File: src/rtl/rom_fetch.sv
// rom_fetch: instruction fetch initiator; PC, one-cycle ROM reads, instruction queue with valid/ready output.
// Optional feature macro: ROM_BOUNDS_CHECK_EN (legality checking + sticky FAULT state);
// without it the PC wraps modulo MEM_BYTES and redirect targets are masked into range.
module rom_fetch #(
    parameter logic [31:0] RESET_PC  = 32'd0,
    parameter int          MEM_BYTES = 128,
    parameter int          QDEPTH    = 2
) (
    input  logic        clk,
    input  logic        reset,
    output logic [31:0] rom_addr,
    output logic        rom_enable,
    input  logic [31:0] rom_data,
    input  logic        redirect_valid,
    input  logic [31:0] redirect_pc,
    output logic        instr_valid,
    output logic [31:0] instr_data,
    output logic [31:0] instr_pc,
    input  logic        instr_ready,
    output logic        fault
);
    localparam int QW = $clog2(QDEPTH);
    localparam logic [31:0] LAST = 32'(MEM_BYTES - 4);

    logic [31:0] pc, ipc, pc_next, target;
    logic        inflight, run_ok, issue, pop;
    logic [QW-1:0] head, tail;
    logic [QW:0]   count;
    logic [QW+1:0] occ;
    logic [31:0]   qd [QDEPTH];
    logic [31:0]   qp [QDEPTH];

`ifdef ROM_BOUNDS_CHECK_EN
    localparam logic [0:0] RUN = 1'b0, FAULT = 1'b1;
    logic [0:0] state;
    assign run_ok  = state == RUN && pc <= LAST && pc[1:0] == 2'b00;
    assign fault   = state == FAULT;
    assign pc_next = pc + 32'd4;
    assign target  = redirect_pc;
    // an illegal pc in RUN parks the fetcher in FAULT until redirect or reset
    always_ff @(posedge clk)
        if (reset || redirect_valid) state <= RUN;
        else if (state == RUN && !run_ok) state <= FAULT;
`else
    assign run_ok  = 1'b1;
    assign fault   = 1'b0;
    assign pc_next = pc == LAST ? 32'd0 : pc + 32'd4;
    assign target  = redirect_pc & LAST;
`endif

    assign pop         = instr_valid && instr_ready;
    assign occ         = {1'b0, count} + {{(QW+1){1'b0}}, inflight} - {{(QW+1){1'b0}}, pop};
    assign issue       = !reset && !redirect_valid && run_ok && occ < (QW+2)'(QDEPTH);
    assign rom_enable  = issue;
    assign rom_addr    = pc;
    assign instr_valid = count != '0;
    assign instr_data  = instr_valid ? qd[head] : '0;
    assign instr_pc    = instr_valid ? qp[head] : '0;

    // pc, in-flight tracking and queue pointers; reset and redirect both flush the queue
    always_ff @(posedge clk)
        if (reset || redirect_valid) begin
            pc       <= reset ? RESET_PC : target;
            inflight <= 1'b0;
            head     <= '0;
            tail     <= '0;
            count    <= '0;
        end else begin
            if (issue) pc <= pc_next;
            inflight <= issue;
            ipc      <= pc;
            if (inflight) tail <= tail + 1'b1;
            if (pop) head <= head + 1'b1;
            count <= count + {{QW{1'b0}}, inflight} - {{QW{1'b0}}, pop};
        end

    // capture the returning word with its pc; occupancy accounting guarantees a free slot
    always_ff @(posedge clk)
        if (!reset && !redirect_valid && inflight) begin
            qd[tail] <= rom_data;
            qp[tail] <= ipc;
        end
endmodule

File: config.mk
export PLATFORM = ihp-sg13g2
export DESIGN_NAME = rom_fetch
export DESIGN_NICKNAME = d
export VERILOG_FILES = /design/src/rtl/rom_fetch.sv
export SDC_FILE = /design/constraint.sdc
export NUM_CORES = 1
export LEC_CHECK = 0
export BUFFER_PORTS_ARGS = -buffer_cell sg13g2_buf_2
export CAP_MARGIN = 20
export CORE_UTILIZATION = 56
export CTS_CLUSTER_SIZE = 6
export DETAILED_ROUTE_END_ITERATION = 16
export PLACE_DENSITY_LB_ADDON = 0.12
export SYNTH_ARGS = -nofsm -noshare
export SYNTH_HDL_FRONTEND = slang
export SYNTH_SLANG_ARGS = --single-unit
export TNS_END_PERCENT = 20
File: constraint.sdc
create_clock -name clk -period 1.6 [get_ports clk]
set_input_delay 0.32 -clock clk [delete_from_list [all_inputs] [get_ports clk]]
set_output_delay 0.32 -clock clk [all_outputs]
set_load 0.1 [all_outputs]
# Word-level counts from Yosys, hierarchy flattened
# Memories as Yosys holds them, arrays and structs flattened. A register that Yosys moved wholly into a read port is not among the register bits.
# Cells that the tools add are included.
# totals
n_memories	2
reg_bits	69
in_bits	68
output_inout_bits	99
mem_bits_rw	128
# op_classes
reduce_logical	9
magnitude_cmp	1
addsub	7
mux	12
eq_ne	1
# mem_list
memory	depth	width	rd	rd_clocked_by_memory_dff	write_ports	line_no	text
qd	2	32	1	1	1	30	logic [31:0] qd [QDEPTH];
qp	2	32	1	1	1	31	logic [31:0] qp [QDEPTH];
# ops
op	n
32-bit two-way mux	5
32-bit by 3-bit adder with 32-bit output (second input constant)	1
32-bit by 7-bit equality test with 1-bit output (second input constant)	1
7-bit two-way mux	1
1-bit two-way mux	6
1-bit logical AND	4
2-bit nonzero test	2
2-bit by 1-bit adder with 3-bit output	1
3-bit by 2-bit < comparator with 1-bit output (second input constant)	1
3-bit by 1-bit subtractor with 3-bit output	1
1-bit adder (second input constant)	2
2-bit by 1-bit adder with 2-bit output	1
1-bit zero test	2
2-bit by 1-bit subtractor with 2-bit output	1
1-bit logical OR	1

# Logic depth before layout (Yosys ltp)
# Gate-level depths: netlist of run 1.
# logic_depth
ltp_word	7
depth_mapped	9

# Worst setup path before layout of run 1
# OpenSTA, ideal clock, no wires.
# synth_timing
path_type	reg-to-reg
startpoint	reg pc[8] (netlist: rom_addr[8])
endpoint	reg pc[31] (netlist: rom_addr[31])
path_slack_ps	-162
synth_period_minus_slack_ps	1762
arrival_ps	1643
stages_incl_launch_ff	9
setup_ps	120
required_ps	1480
n_path_buf	3
cell_sequence	dfrbpq_1 > buf_8 > and3_1 > buf_8 > nand4_1 > buf_4 > nor4_2 > and4_1 > mux2_1
# synth_via
elab_chain_len	4
word_cells_on_any_way	5
classes_between	1 x add/sub; 1 x eq/ne; 3 x mux
# synth_lines
element	line_no	text
from (decl)	25	logic [31:0] pc, ipc, pc_next, target;
from (signal assigned)	63	pc <= reset ? RESET_PC : target;
from (signal assigned)	69	if (issue) pc <= pc_next;
32-bit by 3-bit adder with 32-bit output / 32-bit by 7-bit equality test with 1-bit output (equally long branches)	47	assign pc_next = pc == LAST ? 32'd0 : pc + 32'd4;
32-bit two-way mux *	47	
32-bit two-way mux *	69	
32-bit two-way mux *	62	if (reset || redirect_valid) begin
# Mark *: on every way between the ends. The rest lies on a longest branch, timed or not. The select of a mux whose other input is x is not followed.
# A chain may end at the register's enable or synchronous reset.

==> metrics, run 1 <==
yosys warns=1; failing checks=max-fanout violations; clock root buffer=buf_8; H-tree levels=5; skew final=0.00524 ns; Antenna Nets Post-Route=0; hold worst-path end=rom_addr[2]; max-fanout violation count=1; CP Capture Type=output port; Worst Setup Path Type=flop to output port; outcome=complete, but fails checks; Reg-to-Reg End=rom_addr[28]; Synth Flop Type=dfrbpq_1; CP cell instances=buf_8 -> buf_2 -> buf_1 -> nand2b_1 -> a21oi_2 -> buf_16; dpl hpwl=23.6 mm; filler instances=981; first-pass GRT wire length=47.8 mm; drt total wl=30.8 mm; DRC=0; Max VDD drop=around 11000 uV; internal power=10300 uW; sw frac=16.5%; Mapped Cells=about 840; net load switching power=2020 uW; Synth Register Bits=190; Pwr Total=12300 uW; critical path's slowest cell=dfrbpq_2; r2r setup slk=0.14 ns; tap cells=0; LEAKAGE=between 0.5 and 0.6 uW; Final min period=1.55 ns; buffers and inverters on the worst path=4; grt ovf=0; final setup vio count=0; Logic pwr share=6.8%; largest net degree at the start of global routing=17; fin nets=1316; first-pass iteration count of the detailed router=4; Max stage delay on crit path=0.21 ns; vias in the first global route=between 7000 and 8000; diode count=0; critical path data required time=1.28 ns; Vias=6644; max-slew violation count=0; fraction of layout cells with a size suffix above 1=23.6%; period utilization=96.7%; Mapped Avg Cell Area=19.5 um2; RSZ-0062 raised after global routing=true; worst skew pair latency=about 0.37 ns; Critical Path AT=1.23 ns; Largest delay share family, worst path=buffers and inverters; final hold vios=0; Die Ht=approximately 210 um; Slew @ Worst Pin=0.338 ns; # Max-Cap Violations=0; initial core utilization=57.6%; most common library cells after synthesis=dfrbpq_1, mux2_1, nand2_1, a21oi_1, nand2b_1; Reg clk slew, reported paths=0.03 ns; Post-Syn Area=16300 um2; Reg2Reg Depth=8; CTS tree=done; Cell variety after synth=35; Inserted Clock Buffers=49; power per cell area=about 540 nW/um2; drt wl/cell=24.6 um; die area=42200 um2; count leader, synth=dfrbpq_1; sequential share of the synthesized area=57.2%; CTS hold repair buffers=0; Port Buffer Count=~130; hold_sp=reset; Area growth syn-to-layout=40.9%; via/cell ratio=5.31; largest cells by area after synthesis=dfrbpq_1, mux2_1, a21oi_1, nand2_1, nand2b_1; Synth top area share=57.2%; clock network power share=36.0%; Achievable Freq=646 MHz; Max clock buf depth=3; initial detailed-routing violation count=329; HP Class=input pin to flop; Finished Core Util=81.2%; initial antenna violation count=0; core area=28300 um2; gpl congestion=0.512; die width=206 um; Synth area leader=dfrbpq_1; Total GRT Usage=9.78%; Worst slew margin=a little under 90%; Std-Cell Rows=44; CTS Sinks=190; Reg power frac=57.1%; crit path launch type=flop; Worst Hold Depth=2; IO Count=around 170; CP max FO=7; Worst R2R Start=rom_addr[4]
## worst register-to-register path: stages (launching register included)
cell and delay [ns]:
dfrbpq_2 0.20, nand3_1 0.08, buf_1 0.16, nor4_1 0.08, a221oi_1 0.24, buf_2 0.18
buf_1 0.14, nand4_1 0.12, a22oi_1 0.11
## how the worst max path moves through the flow
stage / from / to / depth (start not counted)
after floorplan: rom_addr[6] / rom_addr[31] / 6
after global placement: instr_ready / rom_addr[28] / 8
after detailed placement: instr_ready / rom_addr[26] / 8
after CTS: flop / instr_pc[12] / 5
after global routing: flop / instr_data[8] / 6
final: flop / instr_data[8] / 6
## power groups by stage
stage	registers [uW]	logic [uW]	clock network, uW
2_1_floorplan	7060	527	0
3_3_place_gp	7060	754	0
3_5_place_dp	7070	770	0
4_1_cts	7020	809	4460
5_1_grt	7040	903	4690
6_report	7020	840	4430
## cell type report
cell class,instances,area [um2],area share [%]
sequential,190,9330,40.7
multi-input combinational,545,6490,28.3
timing repair buffer,240,4030,17.6
clock buffer,52,1530,6.65
tie,195,1420,6.17
inverter,27,147,0.640
clock inverter,2,10.9,0.0474
## layout by cell type, fill, tap and decap left out, drive strengths merged, types with 6 or more instances in the layout
master and count:
nand2 96, buf 292, nor4 9, o21ai 37, mux2 134, nand2b 64
nor2 18, nand3 25, and4 6, a21o 18, nand4 12, a21oi 87
tiehi 190, and2 7, dfrbpq 190, inv 29
## kinds of logic after synthesis
logic type,after synthesis,synth area share [%]
compound gates,151,9.03
buf+inv,98,4.60
mux,134,14.9
flops,190,57.2
simple gates,254,13.6
xor+xnor,6,0.535
other cells,2,0.0892
## per-layer routing
layer	up-vias	global-route usage, %	routed length (um)
Metal3	109	15.4	13500
Metal2	2883	24.5	16700
Metal4	0	0.137	636
Metal5	-	0	0
Metal1	3652	-	-
## registers in the layout (all words and copies together) (netlist names), named ones only
signal and cells:
tail 1, qd 64, rom_addr 30, inflight 1, head 1, ipc 30, qp 60, count 2
## metrics by stage
step                area [um2]  cells  TNS, ns  hold slack, ns  worst slack (ns)
CTS                      22700   1246  -0.0878          0.0534           -0.0193
global route             22900   1251   -0.322          0.0485           -0.0433
global placement         20800   1192        0           0.283            0.0923
detailed placement       20800   1192        0           0.289            0.0577
floorplan                17700   1028        0           0.272            0.0107
finish                   22900   1251        0          0.0731            0.0531
## repair_timing
item,4_1_cts,5_1_grt
setup endpoints to repair,59,58
setup buffers,0,5
gates cloned,0,0
resized for setup,69,36
pin swaps,0,6
(Power assumes the default switching activity.)
==> run 2: changes to the inputs <==
- CELL_PAD_IN_SITES_DETAIL_PLACEMENT: not set -> 1
- CELL_PAD_IN_SITES_GLOBAL_PLACEMENT: not set -> 1
- CORE_UTILIZATION: 56 -> 46
==> run 2 against run 1 <==
The run still ends with max-fanout violations unresolved. Sequential share of layout area down 0.23 points. Routed wire length up 13%. Clock power up 1%. Die area up 18%. Fmax down 0.51%. Clock skew about the same. Largest cell class unchanged. Largest power group unchanged.
==> metrics, run 2 (synthesized netlist as in run 1, its figures left out) <==
gpl congestion=between 0.5 and 0.6; diode count=0; most frequent cells in the layout=tiehi, dfrbpq_1, mux2_1; die area=roughly 50000 um2; WHS=between 0.08 and 0.09 ns; sw frac=17.0%; Worst slew margin=86.5%; Final min period=1.55 ns; critical path data required time=between 1 and 1.5 ns; CP Capture Type=output port; initial antenna violation count=0; Vias=6795; RSZ-0062 raised after global routing=true; skew final=0.00554 ns; final hold vios=0; commonest non-fill, non-tap cell in the layout=tiehi; Worst Setup Path Type=flop to output port; max-slew violation count=0; placed insts=between 1000 and 1500; CP cell instances=buf_8 -> buf_4 -> nand2_1 -> a21oi_1 -> buf_8; Port Buffer Count=between 100 and 150; final setup vio count=0; initial core utilization=a little under half; power per cell area=536 nW/um2; period utilization=between 90% and 100%; internal power=around 10000 uW; filler instances=2011; Area growth syn-to-layout=41.8%; fin nets=1310; drt wl/cell=27.9 um; fraction of layout cells with a size suffix above 1=24.7%; Inserted Clock Buffers=49; largest registers=qd: 64 flops, qp: 60 flops; die width=223 um; max-fanout violation count=1; failing checks=max-fanout violations; Reg power frac=56.8%; worst skew pair latency=~0.37 ns; initial detailed-routing violation count=293; WL Metal3=15.3 mm; IO Count=167; Metal2 WL=18.9 mm; CTS Sinks=190; most flop-heavy register=qd; LEAKAGE=between 0.8 and 0.9 uW; register area=9330 um2; crit path launch type=flop; grt ovf=0; # Max-Cap Violations=0; largest net degree at the start of global routing=17; number of flip-flops in the largest register=64; drt total wl=34.7 mm; Die Ht=about 220 um; tap cells=0; critical path's slowest cell=dfrbpq_2; outcome=complete, but fails checks; via/cell ratio=5.46; H-tree levels=5; net load switching power=~2100 uW; first-pass GRT wire length=53.3 mm; clock root buffer=buf_8; clock network power share=36.2%; Max clock buf depth=3; Antenna Nets Post-Route=0; Post-DP Area=20800 um2; post-route cell area=23100 um2; Achievable Freq=643 MHz; Logic pwr share=around 7.0%; Crit path top cell by count=buf_8; Multi-input gate area=6530 um2; Critical Path AT=1.23 ns; DRC=0; Max stage delay on crit path=0.27 ns; CTS hold repair buffers=0; vias in the first global route=about 7600; core area=34800 um2; CP max FO=8; HP Class=input pin to flop; Reg clk slew, reported paths=0.03 ns; CTS tree=done; Finished Layout Cells=1244; Std-Cell Rows=49; first-pass iteration count of the detailed router=4; dpl hpwl=around 26 mm; WL Metal4=406 um; Max VDD drop=around 6700 uV; Total GRT Usage=slightly above 9%; Slew @ Worst Pin=0.339 ns
==> run 2: metal layers <==
metal | part of all wire (%) | global-route usage (%)
Metal5 | 0 | 0
Metal4 | 1.2 | 0
Metal3 | 44 | 14.9
Metal2 | 55 | 23.0
==> run 2: stage by stage <==
stage,setup WS (ns),total power [uW],util (%),TNS [ns]
after CTS,-0.0503,12400,65.4,-0.150
after global placement,0.0964,7830,59.9,0
final,0.0452,12400,66.4,0
after floorplan,0.0107,7580,-,0
after detailed placement,-0.0957,7870,59.9,-0.743
after global routing,-0.0543,12700,66.4,-0.927
==> run 2: path summary, 6_finish.rpt <==
check,from,endpoint,slack (ns),cells past startpoint
worst min-delay path,reset,rom_addr[2],0.09,2
worst max register to register,rom_addr[2],rom_addr[9],0.13,7
worst min register to register,ipc[22],ipc[22],0.30,2
worst max-delay path,flop,instr_data[12],0.05,5
==> run 2: cell type report <==
class | count | area share [%]
clock buffer | 51 | 6.58
clock inverter | 2 | 0.0472
inverter | 27 | 0.637
multi-input combinational | 545 | 28.3
sequential | 190 | 40.4
tie | 195 | 6.13
timing repair buffer | 234 | 17.9
==> run 2: critical path, delay by kind of cell (launching register included) <==
kind	cells	cell delay (ns)
buf+inv	3	0.39
compound gates	1	0.13
simple gates	1	0.07
flops	1	0.27
==> run 2: repair_timing <==
item                                    in CTS  in global routing
endpoints found under the hold margin        0                  0
gates resized for setup                     72                 58
pin swaps                                    2                 14
setup buffers                                0                  3
endpoints found under the setup margin      63                 67
==> run 2: power by group through the flow <==
stage          Sequential, uW  Clock [uW]  Combinational (uW)
2_1_floorplan            7060           0                 527
3_3_place_gp             7060           0                 763
3_5_place_dp             7080           0                 784
4_1_cts                  7030        4520                 822
5_1_grt                  7050        4730                 929
6_report                 7030        4480                 859
